The PDK used here is IHP SG13G2 with a modified .lib file: the timing, capacitance and power values were changed, while the .lef, .gds and wire RC files are unchanged. All results below are for the modified .lib, and differ from what the original PDK gives.

<file path="src/rtl/soc_cpu_oci_pkg.sv">
// Shared OCI trace definitions: direct-compressed-trace code values, the
// packer sequencing states and the default trace-word width.
package soc_cpu_oci_pkg;

  localparam logic [1:0] DCT_SEQ    = 2'b00;
  localparam logic [1:0] DCT_TAKEN  = 2'b01;
  localparam logic [1:0] DCT_NTAKEN = 2'b10;
  localparam logic [1:0] DCT_EXC    = 2'b11;

  // {count(4), pad(2), buffer(15 codes x 2 bits)}
  localparam int unsigned TW_W = 36;

  typedef enum logic [1:0] {
    RUN,
    FLUSH,
    DONE
  } dct_state_e;

endpackage

</file>
<file path="src/rtl/soc_cpu_oci_dct_packer_if.sv">
// Trace-side handshakes of the DCT packer.
//   itrace_valid/itrace_code/itrace_ready : per-instruction code stream in
//   tw_valid/tw_data/tw_ready             : packed trace words out to the FIFO
// master: the surrounding system (code source and FIFO sink).
// slave : the packer.
interface soc_cpu_oci_dct_packer_if
  import soc_cpu_oci_pkg::*;
#(
  parameter int unsigned FRAG_W = 2,
  parameter int unsigned TW_W   = soc_cpu_oci_pkg::TW_W
);
  logic              itrace_valid;
  logic [FRAG_W-1:0] itrace_code;
  logic              itrace_ready;
  logic              tw_valid;
  logic [TW_W-1:0]   tw_data;
  logic              tw_ready;

  modport master (
    output itrace_valid, itrace_code, tw_ready,
    input  itrace_ready, tw_valid, tw_data
  );

  modport slave (
    input  itrace_valid, itrace_code, tw_ready,
    output itrace_ready, tw_valid, tw_data
  );
endinterface

</file>
<file path="src/rtl/soc_cpu_oci_tw_slot.sv">
// Single-entry valid/ready output register for trace words.
//   load/load_data : capture a new word (only issued while free=1)
//   out_valid/out_data/out_ready : downstream handshake; data held while stalled
//   free           : slot empty now, or emptying on this cycle's handshake
module soc_cpu_oci_tw_slot #(
  parameter int unsigned W = 36
) (
  input  logic         clk,
  input  logic         rst_n,
  input  logic         load,
  input  logic [W-1:0] load_data,
  input  logic         out_ready,
  output logic         out_valid,
  output logic [W-1:0] out_data,
  output logic         free
);

  assign free = !out_valid || out_ready;

  always_ff @(posedge clk or negedge rst_n) begin
    if (!rst_n) begin
      out_valid <= 1'b0;
      out_data  <= '0;
    end else if (load) begin
      out_valid <= 1'b1;
      out_data  <= load_data;
    end else if (out_ready) begin
      out_valid <= 1'b0;
    end
  end

endmodule

</file>
<file path="src/rtl/soc_cpu_oci_dct_packer.sv">
// Packs 2-bit direct-compressed-trace codes into trace words
// {dct_count, 2'b00, dct_buffer}; oldest code sits in the buffer MSBs.
//   clk, reset_n    : clock, async active-low reset
//   trc_ctrl_en     : trace enable; codes ignored while low
//   flush_req       : pulse requesting emission of a partial word
//   flush_done      : one-cycle pulse when a flush completes
//   bus             : code input and trace-word output handshakes
//   dct_buffer/count: live packing register and its fill level
module soc_cpu_oci_dct_packer
  import soc_cpu_oci_pkg::*;
#(
  parameter int unsigned FRAG_W = 2,
  parameter int unsigned DEPTH  = 15,
  parameter int unsigned CNT_W  = 4,
  localparam int unsigned BUF_W = FRAG_W * DEPTH,
  localparam int unsigned TW_W  = CNT_W + 2 + BUF_W
) (
  input  logic                     clk,
  input  logic                     reset_n,
  input  logic                     trc_ctrl_en,
  input  logic                     flush_req,
  output logic                     flush_done,
  soc_cpu_oci_dct_packer_if.slave  bus,
  output logic [BUF_W-1:0]         dct_buffer,
  output logic [CNT_W-1:0]         dct_count
);

  localparam logic [CNT_W-1:0] DEPTH_C = CNT_W'(DEPTH);

  dct_state_e state;
  logic       full;
  logic       slot_free;
  logic       accept;
  logic       emit;

  assign full   = (dct_count == DEPTH_C);
  // slot_free already folds in "tw_valid & tw_ready this cycle"
  assign bus.itrace_ready = (state == RUN) && !(full && !slot_free);
  assign accept = trc_ctrl_en && bus.itrace_valid && bus.itrace_ready;
  assign emit   = slot_free && (full || (state == FLUSH && dct_count != '0));

  soc_cpu_oci_tw_slot #(.W(TW_W)) u_slot (
    .clk       (clk),
    .rst_n     (reset_n),
    .load      (emit),
    .load_data ({dct_count, 2'b00, dct_buffer}),
    .out_ready (bus.tw_ready),
    .out_valid (bus.tw_valid),
    .out_data  (bus.tw_data),
    .free      (slot_free)
  );

  always_ff @(posedge clk or negedge reset_n) begin
    if (!reset_n) begin
      state      <= RUN;
      dct_buffer <= '0;
      dct_count  <= '0;
      flush_done <= 1'b0;
    end else begin
      // An accept coinciding with an emit starts the fresh word with that code.
      if (emit) begin
        dct_buffer <= accept ? BUF_W'(bus.itrace_code) : '0;
        dct_count  <= accept ? CNT_W'(1) : '0;
      end else if (accept) begin
        dct_buffer <= {dct_buffer[BUF_W-FRAG_W-1:0], bus.itrace_code};
        dct_count  <= dct_count + CNT_W'(1);
      end

      // A partial flush emits first; the emptied count then routes FLUSH to DONE,
      // so flush_done trails the flushed word by one cycle.
      case (state)
        RUN: begin
          flush_done <= 1'b0;
          if (flush_req) state <= FLUSH;
        end
        FLUSH: begin
          if (dct_count == '0) begin
            state      <= DONE;
            flush_done <= 1'b1;
          end
        end
        DONE: begin
          state      <= RUN;
          flush_done <= 1'b0;
        end
        default: begin
          state      <= RUN;
          flush_done <= 1'b0;
        end
      endcase
    end
  end

endmodule

</file>
<file path="src/flat_wrapper.sv">
// flat-port wrapper written by rule: the top's interface ports become plain ports
module soc_cpu_oci_dct_packer_flat import soc_cpu_oci_pkg::*;
#(
  parameter int unsigned FRAG_W = 2,
  parameter int unsigned DEPTH  = 15,
  parameter int unsigned CNT_W  = 4,
  localparam int unsigned BUF_W = FRAG_W * DEPTH,
  localparam int unsigned TW_W  = CNT_W + 2 + BUF_W
)
  (clk, reset_n, trc_ctrl_en, flush_req, flush_done, dct_buffer, dct_count, bus_itrace_valid, bus_itrace_code, bus_tw_ready, bus_itrace_ready, bus_tw_valid, bus_tw_data);
  soc_cpu_oci_dct_packer_if #(.FRAG_W(FRAG_W), .TW_W(36)) bus_i ();
  input  logic clk;
  input  logic reset_n;
  input  logic trc_ctrl_en;
  input  logic flush_req;
  output logic flush_done;
  output logic [BUF_W-1:0] dct_buffer;
  output logic [CNT_W-1:0] dct_count;
  input wire logic [$bits(bus_i.itrace_valid)-1:0] bus_itrace_valid;
  input wire logic [$bits(bus_i.itrace_code)-1:0] bus_itrace_code;
  input wire logic [$bits(bus_i.tw_ready)-1:0] bus_tw_ready;
  output wire logic [$bits(bus_i.itrace_ready)-1:0] bus_itrace_ready;
  output wire logic [$bits(bus_i.tw_valid)-1:0] bus_tw_valid;
  output wire logic [$bits(bus_i.tw_data)-1:0] bus_tw_data;
  assign bus_i.itrace_valid = bus_itrace_valid;
  assign bus_i.itrace_code = bus_itrace_code;
  assign bus_i.tw_ready = bus_tw_ready;
  assign bus_itrace_ready = bus_i.itrace_ready;
  assign bus_tw_valid = bus_i.tw_valid;
  assign bus_tw_data = bus_i.tw_data;
  soc_cpu_oci_dct_packer #(.FRAG_W(FRAG_W), .DEPTH(DEPTH), .CNT_W(CNT_W)) u_core (.clk(clk), .reset_n(reset_n), .trc_ctrl_en(trc_ctrl_en), .flush_req(flush_req), .flush_done(flush_done), .bus(bus_i), .dct_buffer(dct_buffer), .dct_count(dct_count));
endmodule
</file>
<file path="config.mk">
export PLATFORM = ihp-sg13g2
export DESIGN_NAME = soc_cpu_oci_dct_packer_flat
export DESIGN_NICKNAME = d
export VERILOG_FILES = /design/src/rtl/soc_cpu_oci_pkg.sv /design/src/rtl/soc_cpu_oci_dct_packer_if.sv /design/src/rtl/soc_cpu_oci_tw_slot.sv /design/src/rtl/soc_cpu_oci_dct_packer.sv /design/src/flat_wrapper.sv
export SDC_FILE = /design/constraint.sdc
export NUM_CORES = 1
export LEC_CHECK = 0
export BUFFER_PORTS_ARGS = -buffer_cell sg13g2_buf_2
export CORE_ASPECT_RATIO = 1.25
export CORE_MARGIN = 35
export CORE_UTILIZATION = 35
export CTS_BUF_LIST = sg13g2_buf_8
export DETAILED_ROUTE_END_ITERATION = 12
export HOLD_SLACK_MARGIN = 0.12
export LIB_FILES = /design/modified/sg13g2_stdcell_typ_1p20V_25C.lib
export PLACE_DENSITY = 0.61
export SYNTH_ARGS = -nofsm -noshare
export SYNTH_HDL_FRONTEND = slang
export SYNTH_SLANG_ARGS = --single-unit
</file>
<file path="constraint.sdc">
create_clock -name clk -period 1.3 [get_ports clk]
set_input_delay 0.26 -clock clk [delete_from_list [all_inputs] [get_ports clk]]
set_output_delay 0.26 -clock clk [all_outputs]
set_load 0.005 [all_outputs]
</file>
<file path="ihp-sg13g2_excerpts/config.mk">
# Excerpt of ihp-sg13g2/config.mk
# A value set with ?= is a default, which the design's own settings replace.
export DONT_USE_CELLS += \
sg13g2_lgcp_1 \
sg13g2_sighold \
sg13g2_slgcp_1 \
sg13g2_dfrbp_2
export IO_PLACER_V ?= Metal2
export IO_PLACER_H ?= Metal3
export MIN_ROUTING_LAYER    ?= Metal2
export MAX_ROUTING_LAYER    ?= Metal5
</file>
<file path="ihp-sg13g2_excerpts/tech.lef">
# Excerpt of ihp-sg13g2/lef/sg13g2_tech.lef
LAYER Metal2
  TYPE ROUTING ;
  DIRECTION VERTICAL ;
  PITCH 0.48 ;
  WIDTH 0.20 ;
END Metal2
LAYER Metal3
  TYPE ROUTING ;
  DIRECTION HORIZONTAL ;
  PITCH 0.42 ;
  WIDTH 0.20 ;
END Metal3
LAYER Metal4
  TYPE ROUTING ;
  DIRECTION VERTICAL ;
  PITCH 0.48 ;
  WIDTH 0.20 ;
END Metal4
LAYER Metal5
  TYPE ROUTING ;
  DIRECTION HORIZONTAL ;
  PITCH 0.42 ;
  WIDTH 0.20 ;
END Metal5
# Excerpt of ihp-sg13g2/lef/sg13g2_stdcell.lef
SITE CoreSite
  CLASS CORE ;
  SIZE 0.48 BY 3.78 ;
END CoreSite
</file>
<file path="ihp-sg13g2_excerpts/setRC.tcl">
# Excerpt of ihp-sg13g2/setRC.tcl
# kohm/um and pF/um, for estimates until the routed wires are extracted.
set_layer_rc -layer Metal2 -resistance 2.53519E-03 -capacitance 1.69121E-04
set_layer_rc -layer Metal3 -resistance 1.54329E-03 -capacitance 1.82832E-04
set_layer_rc -layer Metal4 -resistance 6.31424E-04 -capacitance 1.66454E-04
set_layer_rc -layer Metal5 -resistance 6.84051E-04 -capacitance 8.57431E-05
set_wire_rc -signal -resistance 2.07259E-03 -capacitance 1.73072E-04
set_wire_rc -clock -resistance 2.48603E-03 -capacitance 1.44812E-04
</file>
<file path="ihp-sg13g2_excerpts/modified/cells.lib">
/* modified .lib (not the original values) */
/* An excerpt, not the whole library; the values are the modified ones that the flow read. It holds,
   for a selection of cell families, the type with the most instances after synthesis (run 1). It
   also covers part of the worst setup path after layout (run 1). Some of that path's arcs have
   their delay table, with only the index points near the path's slews and loads. Of an arc's
   conditions, only those that set its delay on the path are kept. Further tables are examples, with
   their first few index points only. Other cells, attributes and tables are omitted. */
/* /design/modified/sg13g2_stdcell_typ_1p20V_25C.lib (modified) */
library (sg13g2_stdcell_typ_1p20V_25C) {
  delay_model : table_lookup;
  capacitive_load_unit (1,pf);
  leakage_power_unit : "1pW";
  time_unit : "1ns";
  voltage_unit : "1V";
  nom_voltage : 1.2;
  power_lut_template (POWER_7x7ds1) {
    variable_1 : input_transition_time;
    variable_2 : total_output_net_capacitance;
  }
  lu_table_template (TIMING_DELAY_7x7ds1) {
    variable_1 : input_net_transition;
    variable_2 : total_output_net_capacitance;
  }
  power_lut_template (passive_POWER_7x1ds1) {
    variable_1 : input_transition_time;
  }
  cell (sg13g2_a21oi_1) {
    area : 9.072;
    cell_leakage_power : 170.571;
    pin (Y) {
      direction : "output";
      function : "!((A1*A2)+B1)";
    }
    pin (A1) {
      direction : "input";
      capacitance : 0.00430991;
    }
    pin (A2) {
      direction : "input";
      capacitance : 0.00436077;
    }
    pin (B1) {
      direction : "input";
      capacitance : 0.00411595;
    }
  }
  cell (sg13g2_a21oi_2) {
    area : 14.5152;
    pin (Y) {
      direction : "output";
      function : "!((A1*A2)+B1)";
      timing () {
        related_pin : "B1";
        timing_sense : negative_unate;
        timing_type : combinational;
        when : "(A1 * !A2)";
        cell_rise (TIMING_DELAY_7x7ds1) {
          index_1 ("0.0186, 0.0966, 0.174");
          index_2 ("0.001, 0.0468");
          values ( \
            "0.0470331, 0.207322", \
            "0.0772835, 0.248548", \
            "0.0949676, 0.288212" \
          );
        }
      }
    }
    pin (A1) {
      direction : "input";
      capacitance : 0.00831265;
    }
    pin (A2) {
      direction : "input";
      capacitance : 0.0086948;
    }
    pin (B1) {
      direction : "input";
      capacitance : 0.00806536;
    }
  }
  cell (sg13g2_and2_1) {
    area : 9.072;
    cell_leakage_power : 148.619;
    pin (X) {
      direction : "output";
      function : "(A*B)";
    }
    pin (A) {
      direction : "input";
      capacitance : 0.00246628;
    }
    pin (B) {
      direction : "input";
      capacitance : 0.00246004;
    }
  }
  cell (sg13g2_and3_1) {
    area : 12.7008;
    pin (X) {
      direction : "output";
      function : "(A*B*C)";
      timing () {
        related_pin : "C";
        timing_sense : positive_unate;
        timing_type : combinational;
        cell_fall (TIMING_DELAY_7x7ds1) {
          index_1 ("0.0186, 0.0966, 0.174");
          index_2 ("0.001, 0.0234");
          values ( \
            "0.0559911, 0.103524", \
            "0.0871544, 0.13527", \
            "0.108274, 0.157503" \
          );
        }
      }
    }
    pin (A) {
      direction : "input";
      capacitance : 0.00245965;
    }
    pin (B) {
      direction : "input";
      capacitance : 0.00243898;
    }
    pin (C) {
      direction : "input";
      capacitance : 0.00244681;
    }
  }
  cell (sg13g2_buf_8) {
    area : 23.5872;
    cell_leakage_power : 699.617;
    pin (X) {
      direction : "output";
      function : "A";
      timing () {
        related_pin : "A";
        timing_sense : positive_unate;
        timing_type : combinational;
        cell_rise (TIMING_DELAY_7x7ds1) {
          index_1 ("0.0186, 0.0966");
          index_2 ("0.001, 0.1872, 0.312");
          values ( \
            "0.0480485, 0.110691, 0.148417", \
            "0.0805635, 0.144218, 0.181815" \
          );
        }
      }
    }
    pin (A) {
      direction : "input";
      capacitance : 0.00839446;
    }
  }
  cell (sg13g2_dfrbpq_1) {
    area : 48.9888;
    cell_leakage_power : 872.982;
    pin (Q) {
      direction : "output";
      function : "IQ";
      timing () {
        related_pin : "CLK";
        timing_sense : non_unate;
        timing_type : rising_edge;
        cell_rise (TIMING_DELAY_7x7ds1) {
          index_1 ("0.0186, 0.0966, 0.174");
          index_2 ("0.001, 0.0234");
          values ( \
            "0.148496, 0.210478", \
            "0.184189, 0.246717", \
            "0.208574, 0.270987" \
          );
        }
      }
    }
    pin (CLK) {
      direction : "input";
      capacitance : 0.00340671;
      internal_power () {
        rise_power (passive_POWER_7x1ds1) {
          index_1 ("0.0186, 0.0966, 0.174");
          values ( \
            "0.0146922, 0.0141785, 0.0142136" \
          );
        }
      }
    }
    pin (D) {
      direction : "input";
      capacitance : 0.00174613;
    }
    pin (RESET_B) {
      direction : "input";
      capacitance : 0.00625659;
    }
    ff (IQ,IQN) {
      clear : "RESET_B'";
      clocked_on : "CLK";
      next_state : "D";
    }
  }
  cell (sg13g2_inv_1) {
    area : 5.4432;
    cell_leakage_power : 92.6147;
    pin (Y) {
      direction : "output";
      function : "!(A)";
      timing () {
        related_pin : "A";
        timing_sense : negative_unate;
        timing_type : combinational;
        cell_rise (TIMING_DELAY_7x7ds1) {
          index_1 ("0.0186, 0.0966, 0.174");
          index_2 ("0.001, 0.0234, 0.039");
          values ( \
            "0.0273511, 0.112913, 0.170422", \
            "0.0529784, 0.169414, 0.229215", \
            "0.0657809, 0.21417, 0.280945" \
          );
        }
      }
    }
    pin (A) {
      direction : "input";
      capacitance : 0.00346961;
    }
  }
  cell (sg13g2_mux2_1) {
    area : 18.144;
    cell_leakage_power : 266.046;
    pin (X) {
      direction : "output";
      function : "(!S*A0)+(S*A1)";
      timing () {
        related_pin : "S";
        timing_sense : negative_unate;
        timing_type : combinational;
        when : "(A0 * !A1)";
        cell_fall (TIMING_DELAY_7x7ds1) {
          index_1 ("0.174, 0.3294");
          index_2 ("0.001, 0.0234");
          values ( \
            "0.179737, 0.241012", \
            "0.208117, 0.26948" \
          );
        }
      }
      internal_power () {
        related_pin : "S";
        rise_power (POWER_7x7ds1) {
          index_1 ("0.0186, 0.0966");
          index_2 ("0.001, 0.0234");
          values ( \
            "0.0121629, 0.0126729", \
            "0.0120405, 0.0125246" \
          );
        }
      }
    }
    pin (A0) {
      direction : "input";
      capacitance : 0.00305861;
    }
    pin (A1) {
      direction : "input";
      capacitance : 0.00317307;
    }
    pin (S) {
      direction : "input";
      capacitance : 0.00555534;
    }
  }
  cell (sg13g2_nand2_1) {
    area : 7.2576;
    cell_leakage_power : 86.9328;
    pin (Y) {
      direction : "output";
      function : "!(A*B)";
      timing () {
        related_pin : "A";
        timing_sense : negative_unate;
        timing_type : combinational;
        cell_rise (TIMING_DELAY_7x7ds1) {
          index_1 ("0.0186, 0.0966, 0.174");
          index_2 ("0.001, 0.0234, 0.039");
          values ( \
            "0.0206734, 0.0790429, 0.118387", \
            "0.0397721, 0.117857, 0.158605", \
            "0.0493032, 0.14861, 0.194225" \
          );
        }
      }
      internal_power () {
        related_pin : "B";
        rise_power (POWER_7x7ds1) {
          index_1 ("0.0186, 0.0966");
          index_2 ("0.001, 0.0234");
          values ( \
            "0.00278132, 0.00299168", \
            "0.0025638, 0.00279759" \
          );
        }
      }
    }
    pin (A) {
      direction : "input";
      capacitance : 0.00366513;
    }
    pin (B) {
      direction : "input";
      capacitance : 0.00378221;
    }
  }
  cell (sg13g2_nor2_1) {
    area : 7.2576;
    cell_leakage_power : 97.0205;
    pin (Y) {
      direction : "output";
      function : "!(A+B)";
    }
    pin (A) {
      direction : "input";
      capacitance : 0.00316231;
    }
    pin (B) {
      direction : "input";
      capacitance : 0.00303582;
    }
  }
  cell (sg13g2_nor2b_1) {
    area : 9.072;
    pin (Y) {
      direction : "output";
      function : "!(A+!B_N)";
      timing () {
        related_pin : "B_N";
        timing_sense : positive_unate;
        timing_type : combinational;
        cell_rise (TIMING_DELAY_7x7ds1) {
          index_1 ("0.0186, 0.0966");
          index_2 ("0.001, 0.0234");
          values ( \
            "0.0675772, 0.191007", \
            "0.0991033, 0.222766" \
          );
        }
      }
    }
    pin (A) {
      direction : "input";
      capacitance : 0.00304042;
    }
    pin (B_N) {
      direction : "input";
      capacitance : 0.00235657;
    }
  }
  cell (sg13g2_o21ai_1) {
    area : 9.072;
    cell_leakage_power : 198.825;
    pin (Y) {
      direction : "output";
      function : "!((A1+A2)*B1)";
      timing () {
        related_pin : "B1";
        timing_sense : negative_unate;
        timing_type : combinational;
        when : "(!A1 * A2)";
        cell_fall (TIMING_DELAY_7x7ds1) {
          index_1 ("0.0186, 0.0966, 0.174");
          index_2 ("0.001, 0.0234");
          values ( \
            "0.0247313, 0.101591", \
            "0.0415681, 0.133573", \
            "0.0505088, 0.160913" \
          );
        }
      }
    }
    pin (A1) {
      direction : "input";
      capacitance : 0.00330412;
    }
    pin (A2) {
      direction : "input";
      capacitance : 0.00327379;
    }
    pin (B1) {
      direction : "input";
      capacitance : 0.00314544;
    }
  }
  cell (sg13g2_or3_1) {
    area : 12.7008;
    cell_leakage_power : 109.731;
    pin (X) {
      direction : "output";
      function : "(A+B+C)";
      timing () {
        related_pin : "A";
        timing_sense : positive_unate;
        timing_type : combinational;
        cell_rise (TIMING_DELAY_7x7ds1) {
          index_1 ("0.0186, 0.0966, 0.174");
          index_2 ("0.001, 0.0234, 0.039");
          values ( \
            "0.0877967, 0.179788, 0.239234", \
            "0.143401, 0.235929, 0.29532", \
            "0.181205, 0.275218, 0.334557" \
          );
        }
      }
    }
    pin (A) {
      direction : "input";
      capacitance : 0.0031909;
    }
    pin (B) {
      direction : "input";
      capacitance : 0.00310898;
    }
    pin (C) {
      direction : "input";
      capacitance : 0.00295579;
    }
  }
  cell (sg13g2_tielo) {
    area : 7.2576;
    cell_leakage_power : 100.656;
    pin (L_LO) {
      direction : "output";
      function : "0";
    }
  }
}
</file>
# results with the modified .lib
# Use of the excerpt's cells after synthesis (run 1)
[synth_cells_by_type]
columns = ["cell_type", "n", "area_um2"]
rows = [
  ["dfrbpq_1", 72, 3527.2],
  ["nand2_1", 63, 457.2],
  ["mux2_1", 34, 616.9],
  ["a21oi_1", 30, 272.2],
  ["buf_8", 9, 212.3],
  ["o21ai_1", 8, 72.6],
  ["nor2_1", 5, 36.3],
  ["inv_1", 5, 27.2],
  ["and2_1", 2, 18.1],
  ["nor2b_1", 2, 18.1],
  ["a21oi_2", 1, 14.5],
  ["and3_1", 1, 12.7],
  ["or3_1", 1, 12.7],
  ["tielo", 1, 7.3],
  ["types not in the excerpt (11)", 20, 293.9],
  ["all cells", 254, 5599.2],
]

# Cell delays on the worst setup path of the routed design (run 1)
# Loads are pin plus wire capacitance. Wire resistance can move a delay away from a plain table lookup.
[layout_launch]
path_kind = "register to register"
launch_clk_at_ns = 0.1906
[layout_arcs]
columns = ["cell_type", "pins", "edges", "wire_delay_in_ns", "input_transition_ns", "output_load_pF", "arc_delay_ns"]
rows = [
  ["dfrbpq_1", "CLK->Q", "rise->rise", 0.0000, 0.0262, 0.0163, 0.1942],
  ["nor2b_1", "B_N->Y", "rise->rise", 0.0001, 0.0704, 0.0125, 0.1518],
  ["o21ai_1", "B1->Y", "rise->fall", 0.0001, 0.1130, 0.0033, 0.0532],
  ["and3_1", "C->X", "fall->fall", 0.0000, 0.0425, 0.0138, 0.0928],
  ["a21oi_2", "B1->Y", "fall->rise", 0.0002, 0.0434, 0.0121, 0.0965],
  ["buf_8", "A->X", "rise->rise", 0.0001, 0.0894, 0.0468, 0.0928],
  ["buf_1", "A->X", "rise->rise", 0.0013, 0.0327, 0.0600, 0.1920],
  ["mux2_1", "S->X", "rise->fall", 0.0006, 0.2136, 0.0039, 0.1949],
]
[layout_capture]
arrival_time_ns = 1.2613
t_required_ns = 1.3738
setup_slack_ns = 0.1126

# results with the modified .lib
==> summary.md, run 1 <==
| Metric | Value |
|---|---|
| DRT iter0 DRCs | `about 70` |
| Tap Count | `0` |
| Non-filler instance count after layout | `slightly below 400` |
| Share of cells above drive strength 1 | `0.295` |
| Initial core utilization | `0.365` |
| Clk buf depth | `2` |
| Outcome | `finished with violations` |
| Die area | `roughly 0.039 mm2` |
| Synthesis-stage register bit count | `a little over 70` |
| First-pass GRT wire length | `17,100 um` |
| Synth top area cells | `dfrbpq_1 63%, mux2_1 11%, nand2_1 8.2%` |
| Pre-CTS WS | `0.0692 ns` |
| Synth unique cells | `25` |
| Leading area contributor after synthesis | `dfrbpq_1` |
| Post-DRT Antenna Nets | `0` |
| I/O Pins | `slightly above 80` |
| DRC Markers | `0` |
| Slew HR | `0.896` |
| Die width | `183 um` |
| Total Routing Usage GR | `0.0409` |
| CP max stage cell | `dfrbpq_1` |
| Final min period | `between 1 and 1.5 ns` |
| Final wirelength | `11,600 um` |
| Clk root buf | `buf_8` |
| Arr. time, crit path | `between 1 and 1.5 ns` |
| Worst Setup Slack, final | `about 0.11 ns` |
| TritonCTS clock tree | `built` |
| Commonest non-fill, non-tap cell in the layout | `buf_2` |
| TritonCTS buffer count | `17` |
| Ant. Diodes | `0` |
| CORE AREA | `between 0.015 and 0.02 mm2` |
| Die Y | `211 um` |
| Vias/cell | `between 5 and 6` |
| Fmax | `about 840 MHz` |
| Failing checks | `fanout limit` |
| Leakage | `0.957 uW` |
| Area after DPL | `between 0.006 and 0.007 mm2` |
| Unrepaired setup endpoints after global routing | `no` |
| Worst hold path type | `in -> reg` |
| Final period util | `0.913` |
| Worst Tran Pin Value | `between 0.2 and 0.3 ns` |
| Cell family with most CP delay | `buffers and inverters` |
| Vias | `2,207` |
| Most frequent cells in the layout | `90 x buf_2, 72 x dfrbpq_1, 63 x nand2_1` |
| Global route overflow | `0` |
| Area delta synth->final | `21.4%` |
| Cells after DPL | `between 300 and 400` |
| Mapped cell area | `0.00560 mm2` |
| Pwr Density | `1320 mW/mm2` |
| CP startpoint kind | `register` |
| Final setup vio count | `0` |
| Largest net degree at the start of global routing | `17` |
| Drt first pass iters | `4` |
| FP Rows | `36` |
| Critical Path Sink Type | `register` |
| Critical path class | `reg -> reg` |
| IO buf count | `78` |
| Crit path largest cell delay | `0.19 ns` |
| Clk_skew | `around 0.0058 ns` |
| Worst Path Required | `~1.4 ns` |
| Htree depth | `4` |
| RePlAce Congestion | `about 0.51` |
| Max-fanout violation count | `1` |
| Sequential fraction of the synthesis area | `0.630` |
| Syn_area_per_cell | `approximately 22 um2` |
| Number of global-route vias before repair | `2,335` |
| HPWL Detailed | `9180 um` |
| CP Cell Sequence | `nor2b_1 -> o21ai_1 -> and3_1 -> a21oi_2 -> buf_8 -> buf_1 -> mux2_1` |
| Post-synth top area share | `0.630` |
| # nets final | `roughly 400` |
| Peak VDD IR | `20.0 mV` |
| Synth Instances | `approximately 250` |
| Max-Cap Viols | `0` |
| Setup TNS Final | `0 ns` |
| Reg2reg setup slack | `between 0.1 and 0.15 ns` |
| Initial antenna violation count | `0` |
| Design Area, Final | `around 0.007 mm2` |
| Slew Limit Fails | `0` |
| Synth warn | `1` |
| Worst-skew pair later-pin latency | `0.19 ns` |
| Clock transition at path regs | `about 0.030 ns` |
| Buf+Inv Stages, Crit Path | `2` |
| Max FO, Critical Path | `8` |
| Clock sink count | `a little over 70` |
| Hold Vio Cnt, Final | `0` |
| Wire per inst | `29.7 um` |
## per-layer routing
layer,GRT usage,wire (um),vias to the layer above
Metal2,0.101,6430,1030
Metal1,-,-,1173
Metal4,0,10,0
Metal3,0.0660,5170,4
Metal5,0,0,-
## final timing paths
check / from / to / cells past startpoint
setup / recovery: u_core.state[0]$_DFFE_PN0P_ / u_core.u_slot.out_data[15]$_DFFE_PN0P_ / 7
hold / removal: flush_req / u_core.state[0]$_DFFE_PN0P_ / 3
setup reg to reg: u_core.state[0]$_DFFE_PN0P_ / u_core.u_slot.out_data[15]$_DFFE_PN0P_ / 7
hold reg to reg: u_core.state[1]$_DFFE_PN0P_ / u_core.state[0]$_DFFE_PN0P_ / 1
max in group asynchronous: reset_n / u_core.u_slot.out_data[34]$_DFFE_PN0P_ / 3
min in group asynchronous: reset_n / u_core.dct_buffer[15]$_DFFE_PN0P_ / 1
## power by group
group	internal (uW)	switching (uW)
clock	1690	671
sequential	4660	169
combinational	1070	696
total	7410	1540
## worst reg2reg max path, stage by stage (launching register included)
cell      delay, ns
dfrbpq_1       0.19
nor2b_1        0.15
o21ai_1        0.05
and3_1         0.09
a21oi_2        0.10
buf_8          0.09
buf_1          0.19
mux2_1         0.20
## kinds of logic after synthesis
logic type | Yosys count | share of synthesized area
AO/OA/AOI/OAI | 41 | 0.0680
buffers and inverters | 23 | 0.0752
flip-flops | 72 | 0.630
multiplexers | 34 | 0.110
other | 1 | 0.00130
AND/OR/NAND/NOR | 83 | 0.115
## cell type report
class / count / area [um2]
clock buffer: 17 / 401
sequential: 72 / 3530
tie: 2 / 14.5
inverter: 5 / 27.2
clock inverter: 8 / 43.5
multi-input combinational: 158 / 1640
fill: 926 / 8550
timing repair buffer: 128 / 1140
## synthesized netlist by cell type
library cell,n
dfrbpq_1,72
nand2_1,63
mux2_1,34
a21oi_1,30
buf_8,9
o21ai_1,8
buf_1,5
inv_1,5
nor2_1,5
buf_16,3
a22oi_1,2
and2_1,2
nand3_1,2
nor2_2,2
nor2b_1,2
a21oi_2,1
and3_1,1
buf_2,1
nand2b_1,1
nand4_1,1
nor3_1,1
nor4_1,1
or2_2,1
or3_1,1
tielo,1
## flip-flops by register name, indices dropped and copies added, names as in the netlist
| name | flops |
|---|---|
| u_core.dct_buffer | 30 |
| u_core.dct_count | 4 |
| u_core.flush_done | 1 |
| u_core.state | 2 |
| u_core.u_slot.out_data | 34 |
| u_core.u_slot.out_valid | 1 |
## stage by stage
step	total power (uW)	hold WS, ns	utilization
after floorplan	6230	0.232	-
after global placement	6630	0.245	0.412
after detailed placement	6660	0.254	0.412
after CTS	9020	0.229	0.441
after global routing	9250	0.218	0.443
final	8950	0.239	0.443
## timing repair
action,CTS,global route
hold buffers,0,0
setup buffers,0,3
setup endpoints to repair,0,24
resized for setup,0,0
(Power assumes the default switching activity.)
==> run 2: changes to the inputs <==
PLACE_DENSITY = 0.6   (was 0.61)
SYNTH_HIERARCHICAL = 1   (was not set)
# results with the modified .lib
==> summary.md, run 2 <==
| Metric | Value |
|---|---|
| Top Registers | `u_core/u_slot/out_data x36, u_core/dct_buffer x30, u_core/dct_count x4` |
| Reg2Reg Launch Point | `u_core/u_slot/out_valid$_DFFE_PN0P_` |
| Hold Startpoint | `bus_itrace_code[0]` |
| Pwr Density | `1300 mW/mm2 (-1.5%)` |
| Max-Cap Viols | `0 (unchanged)` |
| Max FFs per register | `36 (+5.9%)` |
| Die width | `186 um (+1.7%)` |
| Max FO, Critical Path | `5 (-3)` |
| Sequential fraction of the synthesis area | `0.614 (-0.0159)` |
| Syn_area_per_cell | `23.2 um2 (+5.0%)` |
| CP Cell Sequence | `buf_2 -> nand4_1 -> or2_1 -> and2_1 -> buf_2` |
| Initial antenna violation count | `0 (unchanged)` |
| Ant. Diodes | `0 (unchanged)` |
| First-pass GRT wire length | `18,500 um (+8.2%)` |
| Area delta synth->final | `21.9%` |
| Worst Path Required | `1.04 ns (-0.33 ns)` |
| Crit path largest cell delay | `0.23 ns (+0.04 ns)` |
| Worst-skew pair later-pin latency | `0.19 ns (about the same)` |
| DRT Metal2 WL | `6860 um (+6.8%)` |
| Synth unique cells | `25 (unchanged)` |
| Synth top area cells | `dfrbpq_1 61%, mux2_1 10%, a21oi_1 4.6%` |
| Pre-CTS WS | `-0.0685 ns (-0.138 ns)` |
| Worst Tran Pin Value | `0.227 ns (-0.0342 ns)` |
| Peak VDD IR | `12.6 mV (-37%)` |
| Arr. time, crit path | `0.95 ns (-0.31 ns)` |
| CP startpoint kind | `register` |
| RePlAce Congestion | `0.517 (+1.0%)` |
| Worst Setup Slack, final | `0.0866 ns (-0.0260 ns)` |
| Critical path class | `reg -> out` |
| Final min period | `1.21 ns (+0.0260 ns)` |
| Routed wl Metal3 | `5450 um (+5.5%)` |
| Synth warn | `5 (+4)` |
| Largest reg by FF count | `u_core/u_slot/out_data` |
| I/O Pins | `81 (unchanged)` |
| FP Rows | `37 (+2.8%)` |
| Initial core utilization | `0.365 (about the same)` |
| Highest Signal Layer | `Metal4` |
| Outcome | `finished with violations` |
| Final period util | `0.933 (+0.0200)` |
| Combinational power share | `0.207 (+0.010)` |
| Metal4 wire length | `159 um (+1500%)` |
| Reg power frac | `0.544 (+0.004)` |
| Slew Limit Fails | `0 (unchanged)` |
| Share of cells above drive strength 1 | `0.323 (+0.0285)` |
| Clk root buf | `buf_8` |
| Post-synth top area share | `0.614 (-0.0159)` |
| Max-fanout violation count | `1 (unchanged)` |
| Unrepaired setup endpoints after global routing | `no` |
| Htree depth | `4 (unchanged)` |
| Fmax | `824 MHz (-2.1%)` |
| Cell count of the worst reg-to-reg path | `7 (unchanged)` |
| Reg2reg setup slack | `0.12 ns (about the same)` |
| TritonCTS buffer count | `17 (unchanged)` |
| Clk buf depth | `2 (unchanged)` |
| Slew HR | `0.909 (+0.0137)` |
| TritonCTS clock tree | `built` |
| Global route overflow | `0 (unchanged)` |
| Clock transition at path regs | `0.03 ns (about the same)` |
| Switching power | `1550 uW (+0.83%)` |
| Drt first pass iters | `4 (unchanged)` |
| Worst hold path type | `in -> reg` |
| Hold Vio Cnt, Final | `0 (unchanged)` |
| Synthesis-stage register bit count | `74 (+2.8%)` |
| Number of global-route vias before repair | `2,467 (+5.7%)` |
| CORE AREA | `0.0162 mm2 (+5.4%)` |
| Reg-to-reg endpoint | `u_core/u_slot/out_data[0]$_DFFE_PN0P_` |
| Most frequent cells in the layout | `97 x buf_2, 73 x dfrbpq_1, 42 x buf_1` |
| Sw Share | `0.166 (-0.00565)` |
| Leakage | `1.00 uW (+4.9%)` |
| Critical Path Sink Type | `output port` |
| Clk_skew | `0.00559 ns (-0.000177 ns)` |
| # nets final | `406 (+3.6%)` |
| Failing checks | `fanout limit` |
| Total Routing Usage GR | `0.0432 (+0.00226)` |
| Mapped cell area | `0.00590 mm2 (+5.4%)` |
| Post-CTS Hold Buffers | `0 (unchanged)` |
| Top-count cell post-synth | `dfrbpq_1` |
| Top FF cell, synth | `dfrbpq_1` |
| Final setup vio count | `0 (unchanged)` |
| Leading area contributor after synthesis | `dfrbpq_1` |
| DRC Markers | `0 (unchanged)` |
| Tap Count | `0 (unchanged)` |
| Clock sink count | `74 (+2.8%)` |
| Post-DRT Antenna Nets | `0 (unchanged)` |
| Die area | `0.0401 mm2 (+3.5%)` |
| DRT iter0 DRCs | `79 (+14%)` |
| Clock group share of total power | `0.250 (-0.013)` |
| IO buf count | `80 (+2.6%)` |
| Vias | `2,381 (+7.9%)` |
| HPWL Detailed | `9910 um (+7.9%)` |
| Hold path depth | `2 (-1)` |
| Internal | `7780 uW (+5.0%)` |
| Synth Instances | `255 (+0.39%)` |
| Die Y | `215 um (+1.8%)` |
| Total power | `9330 uW (+4.3%)` |
| Largest net degree at the start of global routing | `17 (unchanged)` |
| CP dominant cell by count | `buf_2` |
| Final wirelength | `12,500 um (+7.5%)` |
| Wire per inst | `31.0 um (+4.3%)` |
| CP max stage cell | `or2_1` |
| Hold Path End | `u_core/dct_buffer[0]$_DFFE_PN0P_` |
| Commonest non-fill, non-tap cell in the layout | `buf_2` |
| Top post-synthesis cells by count | `74 x dfrbpq_1, 33 x mux2_1, 30 x a21oi_1, 30 x nand3_1, 28 x o21ai_1` |
| Vias/cell | `5.92 (+4.7%)` |
-- run 2: changes by cell type in the layout (fill, tap and decap cells not counted), sizes merged, moves of 2 or more --
cell	change
a22oi	-2
buf	+17
dfrbpq	+2
inv	-4
mux2	+6
nand2	-63
nand2b	+3
nand3	+28
nand4	+3
nor2b	+2
o21ai	+20
-- run 2: how the worst max path moves through the flow --
stage | start | end | depth (start not counted)
5_1_grt | u_core/u_slot/out_valid$_DFFE_PN0P_ | u_core/u_slot/out_data[0]$_DFFE_PN0P_ | 7
4_1_cts | u_core/dct_count[3]$_DFFE_PN0P_ | bus_itrace_ready | 5
3_5_place_dp | bus_tw_ready | u_core/u_slot/out_data[0]$_DFFE_PN0P_ | 7
3_3_place_gp | bus_tw_ready | u_core/u_slot/out_data[5]$_DFFE_PN0P_ | 8
2_1_floorplan | bus_tw_ready | u_core/u_slot/out_data[10]$_DFFE_PN0P_ | 8
6_report | u_core/dct_count[3]$_DFFE_PN0P_ | bus_itrace_ready | 5
-- run 2: cell type report --
type                            instances  area (um2)
Clock buffer                           17         401
Clock inverter                          6        32.7
Fill cell                             988        8980
Inverter                                3        16.3
Multi-Input combinational cell        155        1810
Sequential cell                        74        3630
Tie cell                                2        14.5
Timing Repair Buffer                  145        1290
-- run 2: timing repair --
action                                  in CTS  in global routing
hold endpoints to repair                     0                  0
endpoints found under the setup margin       0                 21
resized for setup                            0                  2
setup buffers                                0                  4
-- run 2: worst max-delay path, delay by kind of cell, from the launching register on --
family | cells | cell delay (ns)
flip-flops | 1 | 0.18
buffers and inverters | 2 | 0.16
AND/OR/NAND/NOR | 3 | 0.43
-- run 2: kinds of logic after synthesis --
family,share of synthesized area
other cells,0.00123
xor+xnor,0.00246
compound gates,0.0916
buf+inv,0.0774
flops,0.614
simple gates,0.0882
mux,0.125
-- run 2: layer usage --
metal   vias up  global-route usage
Metal4        0                   0
Metal5        -                   0
Metal1     1258                   -
Metal3       34              0.0680
Metal2     1089               0.109
-- run 2: through the flow --
step	std cells	TNS, ns	hold slack (ns)	util	instance area (um2)
floorplan	256	0	0.239	-	5910
global placement	375	-0.223	0.250	0.416	6730
detailed placement	375	-1.81	0.256	0.416	6730
CTS	398	0	0.236	0.443	7160
global route	402	0	0.210	0.445	7200
finish	402	0	0.244	0.445	7200
-- run 2: power by group through the flow --
| stage | Sequential, uW | Combinational, uW | Clock [uW] |
|---|---|---|---|
| after floorplan | 5100 | 1460 | 0 |
| after global placement | 5100 | 1920 | 0 |
| after detailed placement | 5110 | 1940 | 0 |
| after CTS | 5080 | 1940 | 2370 |
| after global routing | 5120 | 2100 | 2450 |
| final | 5070 | 1930 | 2330 |
==> run 3: changes to the inputs <==
MAX_ROUTING_LAYER = Metal4   (was not set)
clock period = 1.15 ns   (was 1.3 ns; I/O delays follow)
# results with the modified .lib
==> summary.md, run 3 (same netlist as run 2, synthesis figures left out) <==
| Metric | Value |
|---|---|
| Outcome | `finished with violations` |
| Failing checks | `fanout limit, setup timing` |
| Wire per inst | `30.9 um (-0.49%)` |
| DRC Markers | `0 (unchanged)` |
| Final wirelength | `12,900 um (+3.2%)` |
| Switching power | `1850 uW (+20%)` |
| Clk_skew | `0.00530 ns (-0.000288 ns)` |
| Worst Setup Slack, final | `-0.0144 ns (-0.101 ns)` |
| Number of global-route vias before repair | `2,548 (+3.3%)` |
| TritonCTS clock tree | `built` |
| Non-filler instance count after layout | `417 (+3.7%)` |
| Fin util | `0.478 (+0.0329)` |
| Final min period | `between 1 and 1.5 ns` |
| Leakage | `0.965 uW (-3.8%)` |
| Sw Share | `0.162 (-0.00399)` |
| Pwr Density | `1480 mW/mm2 (+14%)` |
| Worst hold path type | `in -> reg` |
| FP Rows | `37 (unchanged)` |
| Metal4 wire length | `75 um (-53%)` |
| IO buf count | `80 (unchanged)` |
| Final period util | `1.01` |
| Routed wl Metal3 | `5600 um (+2.7%)` |
| Cells after DPL | `377 (+0.53%)` |
| Combinational power share | `0.269 (+0.062)` |
| Internal | `9580 uW (+23%)` |
| Clock group share of total power | `0.230 (-0.020)` |
| Area delta synth->final | `30.9%` |
| # nets final | `421 (+3.7%)` |
| I/O Pins | `81 (unchanged)` |
| Tap Count | `0 (unchanged)` |
| Pre-CTS WS | `-0.168 ns (-0.0993 ns)` |
| DRT Metal2 WL | `7200 um (+5.0%)` |
| First-pass GRT wire length | `18,800 um (+1.5%)` |
| CP Depth | `6 (+1)` |
| Cell count of the worst reg-to-reg path | `6 (-1)` |
| Drt first pass iters | `4 (unchanged)` |
| RePlAce Congestion | `0.641 (+24%)` |
| Total Routing Usage GR | `0.0601 (+0.0169)` |
| Max FO, Critical Path | `2 (-3)` |
| Max FFs per register | `36 (unchanged)` |
| CP max stage cell | `or2_1` |
| Clock sink count | `74 (unchanged)` |
| Buf+Inv Stages, Crit Path | `3 (+1)` |
| Setup TNS Final | `-0.0144 ns (-0.0144 ns)` |
| Ant. Diodes | `0 (unchanged)` |
| Max-fanout violation count | `1 (unchanged)` |
| Top Registers | `u_core/u_slot/out_data x36, u_core/dct_buffer x30, u_core/dct_count x4` |
| Post-DRT Antenna Nets | `0 (unchanged)` |
| Fmax | `roughly 860 MHz` |
| Die width | `186 um (unchanged)` |
| Clock transition at path regs | `0.03 ns (about the same)` |
| Crit path largest cell delay | `0.19 ns (-0.04 ns)` |
| Unrepaired setup endpoints after global routing | `yes` |
| Final setup vio count | `1 (+1)` |
| Commonest non-fill, non-tap cell in the layout | `buf_2` |
| Cell family with most CP delay | `simple AND/OR/NAND/NOR gates` |
| Largest net degree at the start of global routing | `17 (unchanged)` |
| Critical path class | `reg -> out` |
| Worst Path Required | `0.92 ns (-0.12 ns)` |
| Worst-skew pair later-pin latency | `0.19 ns (about the same)` |
| Worst Tran Pin Value | `0.196 ns (-0.0315 ns)` |
| HPWL Detailed | `10,100 um (+2.3%)` |
| Slew Limit Fails | `0 (unchanged)` |
| Reg power frac | `0.502 (-0.042)` |
| Die area | `0.0401 mm2 (unchanged)` |
| CORE AREA | `0.0162 mm2 (unchanged)` |
| DRT iter0 DRCs | `76 (-3.8%)` |
| Htree depth | `4 (unchanged)` |
| Die Y | `215 um (unchanged)` |
| CP startpoint kind | `register` |
| Peak VDD IR | `24.4 mV (+94%)` |
| Design Area, Final | `0.00773 mm2 (+7.4%)` |
| TritonCTS buffer count | `17 (unchanged)` |
| Largest reg by FF count | `u_core/u_slot/out_data` |
| Initial core utilization | `0.365 (unchanged)` |
| Hold path depth | `2 (unchanged)` |
| Slew HR | `0.922 (+0.0126)` |
| Critical Path Sink Type | `output port` |
| Clk buf depth | `2 (unchanged)` |
| Area after DPL | `0.00681 mm2 (+1.2%)` |
| CP dominant cell by count | `buf_2` |
| Initial antenna violation count | `0 (unchanged)` |
| Arr. time, crit path | `0.93 ns (-0.02 ns)` |
| Global route overflow | `0 (unchanged)` |
| Max-Cap Viols | `0 (unchanged)` |
| Vias/cell | `5.68 (-4.1%)` |
| CP Cell Sequence | `buf_8 -> nand4_1 -> or2_1 -> buf_2 -> and2_1 -> buf_2` |
| Most frequent cells in the layout | `97 x buf_2, 72 x dfrbpq_1, 39 x buf_1` |
| Hold Vio Cnt, Final | `0 (unchanged)` |
| Share of cells above drive strength 1 | `0.374 (+0.0507)` |
| Vias | `2,368 (-0.55%)` |
| Clk root buf | `buf_8` |
-- run 3: cell types whose count changed in the layout (fill, tap and decap cells not counted), sizes merged --
| cell | before | now |
|---|---|---|
| buf | 162 | 177 |
-- run 3: repair_timing --
action                                  in CTS  in global routing
pin swaps                                    1                 10
cloned                                       0                  0
setup buffers                               10                  8
resized for setup                            7                 39
hold buffers                                 0                  0
endpoints found under the setup margin      31                 70
-- run 3: layer usage --
| metal | share of wire | global-route usage | vias up |
|---|---|---|---|
| Metal1 | - | - | 1292 |
| Metal2 | 0.56 | 0.112 | 1062 |
| Metal3 | 0.43 | 0.0667 | 14 |
| Metal4 | 0.0058 | 0 | 0 |
| Metal5 | 0 | - | - |
-- run 3: area by class of cell --
class	instances	area [um2]
Inverter	3	16.3
Fill cell	952	8450
Timing Repair Buffer	160	1790
Sequential cell	74	3630
Multi-Input combinational cell	155	1840
Clock buffer	17	401
Clock inverter	6	32.7
Tie cell	2	14.5
-- run 3: path summary, 6_finish.rpt --
check | start | to | slack [ns]
min in group asynchronous | reset_n | u_core/dct_buffer[7]$_DFFE_PN0P_ | 0.26
min reg2reg | u_core/state[1]$_DFFE_PN0P_ | u_core/state[0]$_DFFE_PN0P_ | 0.27
max | u_core/dct_count[0]$_DFFE_PN0P_ | bus_itrace_ready | -0.01
max reg2reg | u_core/u_slot/out_valid$_DFFE_PN0P_ | u_core/u_slot/out_data[1]$_DFFE_PN0P_ | 0.02
max in group asynchronous | reset_n | u_core/u_slot/out_data[3]$_DFFE_PN0P_ | 0.56
min | bus_itrace_code[0] | u_core/dct_buffer[0]$_DFFE_PN0P_ | 0.22
-- run 3: per-stage QoR --
step / total power [uW] / hold slack (ns)
floorplan: 7410 / 0.239
global placement: 8110 / 0.257
detailed placement: 8150 / 0.270
CTS: 11000 / 0.199
global route: 11800 / 0.201
finish: 11400 / 0.217
-- run 3: power groups by stage --
stage / Combinational, uW / Clock, uW / Sequential (uW)
floorplan: 1650 / 0 / 5760
global placement: 2350 / 0 / 5760
detailed placement: 2390 / 0 / 5770
CTS: 2580 / 2680 / 5740
global route: 3270 / 2760 / 5780
finish: 3070 / 2630 / 5740
